File: src/rtl/psp_retmon_pkg.sv
// psp_retmon_pkg: shared status encoding, terminal error codes and popcount helper for the retire monitor.
package psp_retmon_pkg;
  typedef enum logic [2:0] {
    RUN          = 3'd0,
    PASS         = 3'd1,
    FAIL_ERR     = 3'd2,
    FAIL_TIMEOUT = 3'd3,
    FAIL_PC      = 3'd4
  } status_t;
  localparam logic [15:0] ERR_PC      = 16'hFFFF;
  localparam logic [15:0] ERR_TIMEOUT = 16'hFFFE;
  function automatic logic [2:0] popcount(input logic [3:0] v);
    popcount = 3'(v[0]) + 3'(v[1]) + 3'(v[2]) + 3'(v[3]);
  endfunction
endpackage

File: src/rtl/psp_lane_prefix.sv
// psp_lane_prefix: exclusive prefix popcount of the lane valids (per-lane offset) plus the total count.
module psp_lane_prefix
  import psp_retmon_pkg::*;
#(
  parameter int NRET = 1
) (
  input  logic [NRET-1:0]   valid,
  output logic [NRET*3-1:0] offset,
  output logic [2:0]        total
);
  logic [3:0] vz;
  assign vz = 4'(valid);
  assign total = popcount(vz);
  for (genvar i = 0; i < NRET; i++) begin : g_off
    assign offset[i*3 +: 3] = popcount(vz & ((4'd1 << i) - 4'd1));
  end
endmodule

File: src/rtl/psp_retire_monitor.sv
// psp_retire_monitor: RVFI retire order numbering, no-retire watchdog and sticky pass/fail status.
// Optional PC continuity check across retirements is enabled by defining PSP_RETMON_PC_CHECK_EN.
module psp_retire_monitor
  import psp_retmon_pkg::*;
#(
  parameter int NRET           = 1,
  parameter int ORDER_W        = 64,
  parameter int ERR_W          = 16,
  parameter int TIMEOUT_CYCLES = 1000000,
  parameter int TIMEOUT_W      = 32
) (
  input  logic                    clk,
  input  logic                    reset,
  input  logic [NRET-1:0]         rvfi_valid,
  input  logic [NRET*32-1:0]      rvfi_pc_rdata,
  input  logic [NRET*32-1:0]      rvfi_pc_wdata,
  input  logic [ERR_W-1:0]        errcode,
  input  logic                    done,
  output logic [NRET*ORDER_W-1:0] lane_order,
  output logic [ORDER_W-1:0]      retired,
  output status_t                 status,
  output logic                    halt,
  output logic [ERR_W-1:0]        err_code_q,
  output logic [ORDER_W-1:0]      err_order_q,
  output logic [1:0]              err_lane_q
);
  localparam logic [TIMEOUT_W-1:0] WD_LIMIT = TIMEOUT_W'(TIMEOUT_CYCLES - 1);
  logic [NRET*3-1:0]    offset;
  logic [2:0]           total;
  logic                 any_valid, timeout, pc_bad, fail_entry;
  logic [1:0]           bad_lane, lane_d;
  logic [TIMEOUT_W-1:0] wdog;
  logic [ERR_W-1:0]     code_d;
  status_t              next;
  psp_lane_prefix #(.NRET(NRET)) u_prefix (
    .valid (rvfi_valid),
    .offset(offset),
    .total (total)
  );
  for (genvar i = 0; i < NRET; i++) begin : g_order
    assign lane_order[i*ORDER_W +: ORDER_W] = retired + ORDER_W'(offset[i*3 +: 3]);
  end
  assign any_valid = |rvfi_valid;
  assign timeout = (TIMEOUT_CYCLES != 0) && !any_valid && (wdog == WD_LIMIT);
`ifdef PSP_RETMON_PC_CHECK_EN
  logic [31:0] last_pc, chain_pc;
  logic        last_pc_valid, chain_valid;
  // Each valid lane must continue from the previous valid lane, or from the last retired insn.
  always_comb begin
    chain_pc = last_pc;
    chain_valid = last_pc_valid;
    pc_bad = 1'b0;
    bad_lane = 2'd0;
    for (int i = 0; i < NRET; i++) begin
      if (rvfi_valid[i]) begin
        if (chain_valid && !pc_bad && rvfi_pc_rdata[i*32 +: 32] != chain_pc) begin
          pc_bad = 1'b1;
          bad_lane = 2'(i);
        end
        chain_pc = rvfi_pc_wdata[i*32 +: 32];
        chain_valid = 1'b1;
      end
    end
  end
  always_ff @(posedge clk) begin
    if (reset) begin
      last_pc <= '0;
      last_pc_valid <= 1'b0;
    end else if (status == RUN) begin
      last_pc <= chain_pc;
      last_pc_valid <= chain_valid;
    end
  end
`else
  logic unused_pc;
  assign unused_pc = ^{rvfi_pc_rdata, rvfi_pc_wdata};
  assign pc_bad = 1'b0;
  assign bad_lane = 2'd0;
`endif
  always_ff @(posedge clk) status <= reset ? RUN : next;
  always_comb begin
    next = status;
    if (status == RUN)
      next = errcode != '0 ? FAIL_ERR : pc_bad ? FAIL_PC : done ? PASS : timeout ? FAIL_TIMEOUT : RUN;
  end
  always_comb begin
    halt = status != RUN;
    fail_entry = status == RUN && next != RUN && next != PASS;
    code_d = next == FAIL_ERR ? errcode : next == FAIL_PC ? ERR_W'(ERR_PC) : ERR_W'(ERR_TIMEOUT);
    lane_d = next == FAIL_PC ? bad_lane : 2'd0;
  end
  always_ff @(posedge clk) begin
    if (reset) begin
      retired <= '0;
      wdog <= '0;
      err_code_q <= '0;
      err_order_q <= '0;
      err_lane_q <= '0;
    end else if (status == RUN) begin
      retired <= retired + ORDER_W'(total);
      wdog <= any_valid ? '0 : (&wdog ? wdog : wdog + TIMEOUT_W'(1));
      if (fail_entry) begin
        err_code_q <= code_d;
        err_order_q <= retired;
        err_lane_q <= lane_d;
      end
    end
  end
endmodule

File: config.mk
export PLATFORM = asap7
export DESIGN_NAME = psp_retire_monitor
export DESIGN_NICKNAME = d
export VERILOG_FILES = /design/src/rtl/psp_retmon_pkg.sv /design/src/rtl/psp_lane_prefix.sv /design/src/rtl/psp_retire_monitor.sv
export SDC_FILE = /design/constraint.sdc
export NUM_CORES = 1
export LEC_CHECK = 0
export ABC_AREA = 1
export BUFFER_PORTS_ARGS = -buffer_cell BUFx2_ASAP7_75t_R
export CAP_MARGIN = 30
export CORE_ASPECT_RATIO = 1.5
export CORE_MARGIN = 1
export CORE_UTILIZATION = 30
export CORNER = TC
export DETAILED_ROUTE_END_ITERATION = 6
export PLACE_DENSITY = 0.56
export SYNTH_ARGS = -nofsm -noshare
export SYNTH_HDL_FRONTEND = slang
export SYNTH_SLANG_ARGS = --single-unit
File: constraint.sdc
# times in ps, capacitances in fF
create_clock -name clk -period 340 [get_ports clk]
set_input_delay 68 -clock clk [delete_from_list [all_inputs] [get_ports clk]]
set_output_delay 68 -clock clk [all_outputs]
set_load 5 [all_outputs]
After elaboration in Yosys (flattened, before gate mapping)
Cells that the tools add are included.
- flip-flop bits (word level): 179
- input port bits: 84
- word-level logic and storage cells: 31
- add/sub/neg operators: 2
- equality and inequality tests: 5
- multiplexer cells: 8
- reduce and logical (&&, ||, !) cells: 11
- operators by type and width (cell ; number):
    adder 64 x 1 -> 64 bit ; 1
    2-to-1 mux 32 bit ; 2
    adder 32 x 1 -> 32 bit, second input constant ; 1
    == test 32 x 20 -> 1 bit, second input constant ; 1
    AND reduction 32 bit ; 1
    2-to-1 mux 16 bit ; 1
    nonzero test 16 bit ; 1
    2-to-1 mux 2 bit ; 3
    nonzero test 3 bit ; 2
    AND reduction 2 bit ; 2
    == test 3 x 2 -> 1 bit, second input constant ; 1
    == test 3 bit, second input constant ; 1
    logical AND 1 bit ; 3
    logical NOT 3 bit ; 1
    2-to-1 mux 3 bit ; 1
    != test 3 x 1 -> 1 bit, second input constant ; 1
    != test 2 bit, second input constant ; 1
    logical NOT 1 bit ; 1
    2-to-1 mux 1 bit ; 1

Longest topological paths before layout
Gate-level depths: netlist of run 1.
- depth in word-level cells: 10
- depth in mapped cells: 13
- gate-level depth less buffers: 12

By module
From an unflattened synthesis of run 1, not the netlist that was laid out.
- cell total of the unflattened synthesis: 1351
- area, all modules: 158.747 sq um
- by module, submodules not included (module ; times used ; cells an instance ; area each (sq um)):
    psp_retire_monitor ; 1 ; 1344 ; 158.266
    psp_lane_prefix ; 1 ; 7 ; 0.481

Worst setup path before layout of run 1
Ideal clock, no wire load.
- path kind: register to register
- start point: register wdog[0]
- end point: register wdog[31]
- data arrival time: 328.6 ps
- required time: 318.5 ps
- setup slack: -10.1 ps
- stages on the path, launching flop included: 12
- path buffers: 1
- cells stage by stage: DFFHQNx1 -> NOR2x2 -> NAND2x2 -> NOR3x2 -> NAND3x2 -> NOR3x2 -> NAND3x2 -> NOR2x1 -> AOI21x1 -> BUFx6f -> NAND3x1 -> AOI21x1
- word-level cells in the longest chain between the ends: 3
- elaborated cells between the ends (all ways): 6
- RTL lines (what ; RTL line ; RTL):
    from (decl) ; psp_retire_monitor.sv:32 ; logic [TIMEOUT_W-1:0] wdog;
    from (signal assigned) ; psp_retire_monitor.sv:101 ; wdog <= any_valid ? '0 : (&wdog ? wdog : wdog + TIMEOUT_W'(1));
    adder 32 x 1 -> 32 bit / AND reduction 32 bit (equally long branches) ; psp_retire_monitor.sv:101 ;
    2-to-1 mux 32 bit / != test 2 bit (equally long branches) ; n/a ;
    2-to-1 mux 32 bit / AND reduction 2 bit (equally long branches) ; n/a ;
Several ways; a longest one is shown, not always the timed one. The select of a mux whose other input is x is not followed.
A chain may end at the register's enable or synchronous reset.

Worst setup path after layout of run 1
- start point: register retired[4]
- end point: register retired[48]
- word-level cells in the longest chain between the ends: 1
- RTL lines (what ; RTL line ; RTL):
    from (decl) ; psp_retire_monitor.sv:20 ; output logic [ORDER_W-1:0] retired,
    from (signal assigned) ; psp_retire_monitor.sv:100 ; retired <= retired + ORDER_W'(total);
    adder 64 x 1 -> 64 bit ; psp_retire_monitor.sv:100 ;
No other way between the ends.

==> impl_results.md, run 1 <==
* Status: complete, no violations
* Worst Tran Pin Value at 143 ps
* Top cell type's share of synthesized area at 0.348
* Filler cells at 2489
* WS Path Type: flip-flop to flip-flop
* Non-Filler Instances at 1776
* Sw Pwr at between 0.4 and 0.5 mW
* Logic pwr share at 0.115
* Vias in the first global route at roughly 11000
* Chip Height at 29.3 µm
* Compound-Gate Fraction of Synth Area at 0.229
* Biggest fanout along the worst timing path at 5
* CTS tree: done
* Drt pass-1 iters at 4
* Post-synthesis adder-cell area fraction at 0
* 1st-iter DRT viols at 161
* Setup Viol. Count Final at 0
* Simple-gate area share of the yosys netlist at 0.276
* Distinct cell type count of the synthesized netlist at 33
* Wl on M2 at 1.44 mm
* Core footprint at 490 µm²
* Cts bufs inserted at 17
* Clock Power Share at 0.492
* Wire length of the first global-routing pass at 5.91 mm
* Avg Vias per Cell at 6.45
* Setup crit end kind: flip-flop
* Final WL at 3.91 mm
* Starting density of the core at 0.305
* GRT overflow at 0
* Wire per inst at 2.20 µm
* Clk Latency, worst-skew pair at 86 ps
* Sw Ratio at 0.261
* Hold_ws at 24.5 ps
* Number of port buffers at 230
* LEAKAGE at 184 nW
* H-tree lvl count at 4
* Maximum capacitance violations at 0
* YS warnings at 1
* Fin crit share at 0.966
* Clk slew on worst S/H paths at 18 ps
* Asr flop ratio synth at 0
* Post-Syn Instances at approximately 1300
* Routability congestion estimate at 0.546
* # DRC at 0
* Largest net degree at the start of global routing at 64
* Area leader, netlist: DFFHQNx1
* Std-Cell Rows at 100
* HPWL Detailed at slightly above 3 mm
* Final hold viol count at 0
* IO Pins at 298
* Internal power at about 1.2 mW
* Seq/Total Area, Yosys at 0.348
* Post-Syn Area per Cell at between 0.1 and 0.15 µm²
* Total Routing Usage GR at 0.0796
* Main synth FF type: DFFHQNx1
* DIE AREA at about 600 µm²
* Worst slew margin at 0.555
* Final Slew Violations at 0
* Part of the power in registers at 0.393
* Die width at 20.2 µm
* Fmax at 3.05 GHz
* Hold Path Class: primary input to flip-flop
* RSZ-0062 raised after global routing: yes
* Largest family of logic cells by synthesized area: simple AND/OR/NAND/NOR gates
* Post-layout utilization of the core at 0.379
* Clk root buf: BUFx8
* Vias at 11500
* Critical Path Source Type: flip-flop
* Power Density at about 9000 nW/µm²
* Post-synthesis cell area at between 100 and 150 µm²
* Minimum clock period at between 300 and 400 ps
* Critical Path AT at approximately 390 ps
* CP Data Required Time at approximately 400 ps
* Post-route ant nets at 0
* Sum Neg Setup Slack at 0 ps
* Placed cells at 1732
* Ratio of cells with drive above 1 in the final layout at 0.341
* Clk buf depth at 2
* Top post-synthesis cells by area: DFFHQNx1 35%, AOI21x1 11%, INVx1 7.1%
* Clock sinks at 178
* XOR/XNOR share of the synthesized area at 0.0118
* ANT cells at 0
* Area Growth Syn to Fin at 24.6%
* Worst VDD drop at around 0.005 V
* Wire length on M3 at a little over 2 mm
* Post-Route Skew at ~12 ps
* Total Nets Final at 1647
* M4 WL post-DR at 307 µm
* Flops & latches, synth at 178
[layer usage]
layer / track usage / vias to the layer above / share of wire
M3: 0.178 / 489 / 0.53
M5: 0.0199 / 0 / 0.027
M2: 0.161 / 6223 / 0.37
M4: 0.0248 / 106 / 0.078
M7: 0 / - / 0
M6: 0 / 0 / 0
M1: - / 4640 / -
[state kept, by name, indices dropped and copies added, names as in the netlist]
register / cells
err_order_q: 64
retired: 64
wdog: 32
err_code_q: 16
status: 2
[logic make-up (layout without fill, tap and decap cells)]
family / after synthesis / in the layout
AO/OA/AOI/OAI: 321 / 321
other: 1 / 3
XOR/XNOR: 11 / 11
AND/OR/NAND/NOR: 421 / 421
buffers and inverters: 371 / 642
flip-flops: 178 / 178
[power groups by stage]
stage / combinational [mW] / sequential, mW / clock (mW)
floorplan: 0.146 / 0.679 / 0
global placement: 0.193 / 0.681 / 0
detailed placement: 0.193 / 0.681 / 0
CTS: 0.194 / 0.662 / 0.837
global route: 0.203 / 0.662 / 0.857
finish: 0.193 / 0.662 / 0.829
[cell type report]
class	count	area, µm²	area share
multi-input cells	753	77.7	0.418
flip-flops and latches	178	51.9	0.279
well taps	200	5.83	0.0314
tie cells	3	0.131	0.000706
repair buffers	360	29.3	0.158
clock buffers	24	8.00	0.0431
clock inverters	8	1.78	0.00957
inverters	250	11.1	0.0599
[cells in the final DEF, fill, tap and decap left out, types with 11 or more instances in the layout]
master and n:
DFFHQNx1 178, BUFx2 230, AND2x2 47, INVx1 237, AO21x1 96, BUFx3 112
NOR3x1 11, OA21x2 42, INVx2 12, AOI21x1 138, BUFx6f 16, BUFx16f 16
OAI21x1 33, NAND3x1 17, XOR2x2 11, OR3x1 12, NOR2x1 88, AND4x1 23
OR4x1 13, NAND2x1 75, AND3x1 101
[metrics by stage]
stage | power [mW] | cell area, µm² | worst slack (ps)
floorplan | 0.825 | 150 | -8.84
global placement | 0.874 | 175 | -5.73
detailed placement | 0.874 | 175 | -8.26
CTS | 1.69 | 185 | 1.37
global route | 1.72 | 186 | -2.04
finish | 1.68 | 186 | 11.6
[synth_stat cells (14+ instances only)]
| cell type | count |
|---|---|
| NAND3x1 | 18 |
| OA21x2 | 42 |
| OAI21x1 | 33 |
| BUFx2 | 113 |
| AOI21x1 | 138 |
| OR4x1 | 14 |
| DFFHQNx1 | 178 |
| AND2x2 | 47 |
| AND4x1 | 23 |
| AND3x1 | 101 |
| NAND2x1 | 82 |
| INVx1 | 242 |
| AO21x1 | 96 |
| NOR2x1 | 88 |
[final timing paths]
path	start	to	slack, ps	cells after the start
max reg2reg	retired[4]	retired[48]	12	11
min reg2reg	err_order_q[55]	err_order_q[55]	52	1
min	errcode[1]	err_code_q[1]	24	4
max	retired[4]	retired[48]	12	11
[worst max-delay path, cell delays in order (launching register included)]
cell and delay (ps):
DFFHQNx1 61, INVx2 13, AND3x1 38, AND3x4 36
AND3x1 31, NAND2x1 16, NOR2x1 19, NAND2x1 23
BUFx3 28, NOR3x1 13, OAI21x1 12, AOI21x1 13
[timing repair]
action / CTS / global route
setup buffers: 2 / 9
endpoints found under the setup margin: 11 / 53
pin swaps: 2 / 7
hold buffers: 0 / 0
resized for setup: 0 / 12
gates cloned: 0 / 1
Note: power is estimated with default switching activity, not from simulation.
==> inputs of run 2 (changes only) <==
--- a/config.mk
+++ b/config.mk
@@ -12,8 +12,12 @@
 export CORE_MARGIN = 1
 export CORE_UTILIZATION = 30
 export CORNER = TC
+export CTS_BUF_LIST = BUFx2_ASAP7_75t_R
 export DETAILED_ROUTE_END_ITERATION = 6
+export HOLD_SLACK_MARGIN = 15.0
 export PLACE_DENSITY = 0.56
 export SYNTH_ARGS = -nofsm -noshare
 export SYNTH_HDL_FRONTEND = slang
+export SYNTH_HIERARCHICAL = 1
+export SYNTH_MINIMUM_KEEP_SIZE = 0
 export SYNTH_SLANG_ARGS = --single-unit
==> impl_results.md, run 2 <==
* Status: finished, violations left
* Failing checks: negative setup slack
* Post-route setup slack at -35.8 ps
* Final WL at 4.81 mm
* Wire length of the first global-routing pass at around 7 mm
* Seq/Total Area, Yosys at 0.327
* Minimum clock period at 376 ps
* Part of the power in registers at 0.533
* Wire length on M3 at 2.63 mm
* Worst Tran Pin Value at roughly 220 ps
* Top cells by count, synth: 220 x INVx1, 178 x DFFHQNx1, 148 x AOI21x1
* Worst slew margin at 0.312
* Asr flop ratio synth at 0
* YS warnings at 33
* Clk root buf: BUFx2
* Area Growth Syn to Fin at 31.3%
* Distinct cell type count of the synthesized netlist at 32
* LEAKAGE at 214 nW
* Top post-synthesis cells by area: DFFHQNx1 33%, AOI21x1 11%, NOR2x1 7.3%
* Post-layout utilization of the core at 0.396
* Internal power at 0.814 mW
* Critical Path AT at 478 ps
* Clock sinks at 178
* Placement Setup Slack at -53.2 ps
* Power Density at 5900 nW/µm²
* Die width at 20.8 µm
* Post-synthesis cell area at 159 µm²
* Placed cells at 1825
* Post-route ant nets at 0
* Sw Ratio at 0.338
* 1st-iter DRT viols at 212
* CP Data Required Time at around 440 ps
* Number of port buffers at 230
* Post-Syn Instances at 1351
* Most frequent cells in the layout: 287 x BUFx2, 187 x INVx1, 179 x BUFx3
* Final instance area at about 210 µm²
* Worst Hold Path Cells at 5
* Worst VDD drop at between 0.002 and 0.0025 V
* Reg2reg path depth at 15
* GRT overflow at 0
* Largest regs: err_order_q: 64 flops, retired: 64 flops, wdog: 32 flops
* Ratio of cells with drive above 1 in the final layout at 0.448
* HPWL Detailed at 3.80 mm
* Wire per inst at 2.39 µm
* Flop2flop setup slack at -36 ps
* Logic pwr share at 0.199
* Post-DP Area at 188 µm²
* Critical Path Source Type: flip-flop
* Post-Syn Area per Cell at 0.118 µm²
* Vias at 13100
* DIE AREA at 627 µm²
* Hold Path Class: primary input to flip-flop
* Top cell type's share of synthesized area at 0.327
* ANT cells at 0
* Reg2Reg Launch Point: retired[0]
* Hold EP: err_code_q[15]
* Largest net degree at the start of global routing at 53
* IO Pins at around 300
* Setup crit end kind: flip-flop
* WS Path Type: flip-flop to flip-flop
* Final Slew Violations at 0
* Setup Viol. Count Final at 46
* Total Nets Final at 1881
* Reg2Reg Capture Point: retired[28]
* Wl on M2 at roughly 1.7 mm
* H-tree lvl count at 4
* Core footprint at 526 µm²
* Main synth FF type: DFFHQNx1
* Sw Pwr at 0.416 mW
* Std-Cell Rows at 104
* Filler cells at approximately 2700
* Fmax at 2.66 GHz
* Most common cell after layout, fill and taps aside: BUFx2
* Chip Height at 30.2 µm
* Cts bufs inserted at 17
* Clk buf depth at 2
* Starting density of the core at 0.302
* # DRC at 0
* Drt pass-1 iters at 6
* Final hold viol count at 0
* Total Routing Usage GR at 0.0919
* Clk Latency, worst-skew pair at 100 ps
* M4 WL post-DR at just under 300 µm
* Vias in the first global route at 12500
* Flops & latches, synth at about 180
* Biggest fanout along the worst timing path at 5
* Fin crit share at 1.11
* Post-Route Skew at between 10 and 15 ps
* Hold path start: done
* Most frequent cell after synthesis: INVx1
* Clk slew on worst S/H paths at roughly 54 ps
* Clock Power Share at 0.267
* Routability congestion estimate at 0.585
* Avg Vias per Cell at 6.50
* CTS tree: done
* Area leader, netlist: DFFHQNx1
* RSZ-0062 raised after global routing: yes
* Non-Filler Instances at about 2000
* Maximum capacitance violations at 0
run 2: cell count changes after synthesis, sizes merged, moves of 17 or more:
cell and change:
NAND2 +21, XOR2 +45, BUF -52, AND3 -24
AND2 +17, NOR2 +40, OR4 +20, OAI21 +23
AO21 -17, INV -22
run 2: critical path, cell delays in order (launching register included):
cell and delay [ps]:
DFFHQNx1 70, INVx3 15, NAND2x2 11, FAx1 21, INVx1 17, FAx1 26
INVx1 22, NOR2x1 16, AND4x2 40, BUFx6f 19, AND3x4 32, INVx4 11
NOR2x2 20, BUFx3 24, AOI21x1 8, OA21x2 24
run 2: kinds of logic after synthesis:
family                     synth area share
DFF                                   0.327
buffers and inverters                0.0969
xor gates and xnor gates             0.0576
other                              0.000551
AOI/OAI and AO/OA                     0.230
and+or+nand+nor                       0.283
adders and majority gates           0.00514
run 2: area by class of cell:
| class | instances | area, µm² | share of cell area |
|---|---|---|---|
| inverter | 228 | 10.8 | 0.0516 |
| clock buffer | 18 | 1.31 | 0.00629 |
| sequential | 178 | 52.3 | 0.251 |
| multi-input combinational | 874 | 94.6 | 0.454 |
| tap | 208 | 6.07 | 0.0291 |
| tie | 8 | 0.350 | 0.00168 |
| clock inverter | 14 | 1.94 | 0.00930 |
| timing repair buffer | 486 | 41.2 | 0.197 |
run 2: routing by layer:
metal,vias to the layer above,track usage,share of wire
M6,0,0,0
M2,7147,0.179,0.35
M4,145,0.0193,0.061
M1,5195,-,-
M5,0,0.0288,0.038
M7,-,0,0
M3,602,0.214,0.55
run 2: what timing repair did:
item,CTS,global route
setup endpoints to repair,94,154
setup buffers,53,59
hold buffers,50,2
pin swaps,28,22
gates cloned,0,0
hold endpoints to repair,20,2
resized for setup,70,61
run 2: stage by stage:
| step | total power, mW | TNS [ps] | hold WS (ps) |
|---|---|---|---|
| after floorplan | 0.849 | -320 | 51.4 |
| after global placement | 0.913 | -2985 | 52.8 |
| after detailed placement | 0.914 | -3116 | 53.0 |
| after CTS | 1.23 | -1025 | 15.3 |
| after global routing | 1.27 | -1649 | 16.5 |
| final | 1.23 | -861 | 31.2 |
run 2: power groups by stage:
stage	logic [mW]	registers (mW)	clock network, mW
after global placement	0.227	0.685	0
after CTS	0.242	0.656	0.336
after floorplan	0.165	0.684	0
after detailed placement	0.228	0.685	0
after global routing	0.256	0.658	0.354
final	0.245	0.656	0.329
run 2: how the worst max path moves through the flow:
stage                from  slack, ps     endpoint  cells after the start
2_1_floorplan  retired[0]        -33  retired[55]                     15
3_3_place_gp   rvfi_valid        -51  retired[57]                     15
3_5_place_dp   rvfi_valid        -53  retired[57]                     15
4_1_cts        retired[0]        -38  retired[28]                     15
5_1_grt        retired[0]        -52  retired[41]                     15
6_report       retired[0]        -36  retired[28]                     15
==> inputs of run 3 (changes only) <==
--- a/config.mk
+++ b/config.mk
@@ -16,6 +16,7 @@
 export DETAILED_ROUTE_END_ITERATION = 6
 export HOLD_SLACK_MARGIN = 15.0
 export PLACE_DENSITY = 0.56
+export SETUP_SLACK_MARGIN = 5.0
 export SYNTH_ARGS = -nofsm -noshare
 export SYNTH_HDL_FRONTEND = slang
 export SYNTH_HIERARCHICAL = 1
==> impl_results.md, run 3 (same netlist as run 2, synthesis figures left out) <==
* Status: finished, violations left
* Failing checks: negative setup slack
* Placed cells at roughly 1800
* ANT cells at 0
* Largest regs: err_order_q: 64 flops, retired: 64 flops, wdog: 32 flops
* Avg Vias per Cell at 6.41
* Biggest fanout along the worst timing path at 4
* Critical Path AT at 461 ps
* Vias in the first global route at 12300
* Clk slew on worst S/H paths at between 40 and 50 ps
* Clock sinks at 178
* Drt pass-1 iters at 4
* Post-route ant nets at 0
* IO Pins at between 200 and 300
* Filler cells at 2725
* RSZ-0062 raised after global routing: yes
* LEAKAGE at 223 nW
* Core footprint at 526 µm²
* Number of port buffers at 230
* Total power at 1.23 mW
* Maximum capacitance violations at 0
* Final hold viol count at 0
* Sum Neg Setup Slack at -963 ps
* Cts bufs inserted at 17
* Hold_ws at 28.1 ps
* Area Growth Syn to Fin at 33.4%
* Post-Route Skew at between 10 and 15 ps
* HPWL Detailed at 3.74 mm
* Clk root buf: BUFx2
* # DRC at 0
* Die width at around 21 µm
* Minimum clock period at 377 ps
* Std-Cell Rows at 104
* Setup Viol. Count Final at slightly above 50
* WS Path Type: flip-flop to flip-flop
* Fmax at 2.65 GHz
* Worst Tran Pin Value at 147 ps
* Most common cell after layout, fill and taps aside: BUFx2
* Most frequent cells in the layout: 273 x BUFx2, 209 x BUFx3, 181 x INVx1
* Total Nets Final at 1910
* Final Slew Violations at 0
* Final WL at 4.81 mm
* Wire per inst at 2.36 µm
* Wire length of the first global-routing pass at 6.99 mm
* Total Routing Usage GR at 0.0917
* Worst slew margin at 0.540
* Fin crit share at 1.11
* GRT overflow at 0
* Placement Setup Slack at -49.9 ps
* Clk Latency, worst-skew pair at around 100 ps
* 1st-iter DRT viols at roughly 220
* CP Data Required Time at 423 ps
* Largest net degree at the start of global routing at 54
* CTS tree: done
* DIE AREA at 627 µm²
* Hold Path Class: primary input to flip-flop
* Ratio of cells with drive above 1 in the final layout at 0.459
* Chip Height at about 30 µm
* Post-route setup slack at -37.5 ps
* Critical Path Source Type: flip-flop
* Non-Filler Instances at 2043
* Starting density of the core at 0.302
* Routability congestion estimate at approximately 0.57
* Power Density at 5820 nW/µm²
* Worst VDD drop at 0.00209 V
* Setup crit end kind: flip-flop
* Clk buf depth at 2
* Vias at approximately 13000
* H-tree lvl count at 4
run 3: power breakdown:
part | internal [mW] | switching (mW) | total, mW | leakage [nW]
logic | 0.0961 | 0.151 | 0.247 | 179
clock network | 0.0777 | 0.252 | 0.330 | 2.80
registers | 0.641 | 0.0155 | 0.656 | 40.8
total | 0.815 | 0.418 | 1.23 | 223
run 3: per-layer routing:
layer	routed length (µm)	vias to the layer above	global-route usage
M3	2690	572	0.215
M4	344	130	0.0252
M6	0	0	0
M2	1640	7150	0.176
M5	131	0	0.0236
M7	0	-	0
M1	-	5252	-
run 3: path summary, 6_finish.rpt:
check                                startpoint         endpoint  slack [ps]  cells after the start
worst min register to register  err_order_q[46]  err_order_q[46]          51                      1
worst min-delay path                       done    err_code_q[2]          28                      4
worst max register to register       retired[0]      retired[45]         -37                     12
worst max-delay path                 retired[0]      retired[45]         -37                     12
run 3: repair_timing:
action,CTS,global route
resized for setup,78,92
setup buffers,56,77
hold buffers,49,1
pin swaps,23,33
hold endpoints to repair,26,1
cloned,0,2
setup endpoints to repair,102,176
run 3: per-stage QoR:
stage | cell area, µm² | util
after CTS | 203 | 0.385
after global placement | 189 | 0.359
after detailed placement | 189 | 0.359
after global routing | 212 | 0.403
final | 212 | 0.403
after floorplan | 161 | -
run 3: critical path: stages, from the launching register on:
cell and delay (ps):
DFFHQNx1 70, INVx3 15, NAND2x2 11, FAx1 21
INVx1 18, FAx1 29, INVx1 23, NOR2x1 22
AND3x4 33, BUFx3 22, AND4x2 51, AND2x4 25
OA21x2 20
run 3: final cells by class:
| cell class | instances | area [µm²] | share of cell area |
|---|---|---|---|
| multi-input combinational | 874 | 94.9 | 0.448 |
| sequential | 178 | 52.3 | 0.247 |
| timing repair buffer | 515 | 44.5 | 0.210 |
| inverter | 228 | 10.9 | 0.0514 |
| tap | 208 | 6.07 | 0.0286 |
| clock inverter | 14 | 1.52 | 0.00716 |
| clock buffer | 18 | 1.31 | 0.00620 |
| tie | 8 | 0.350 | 0.00165 |
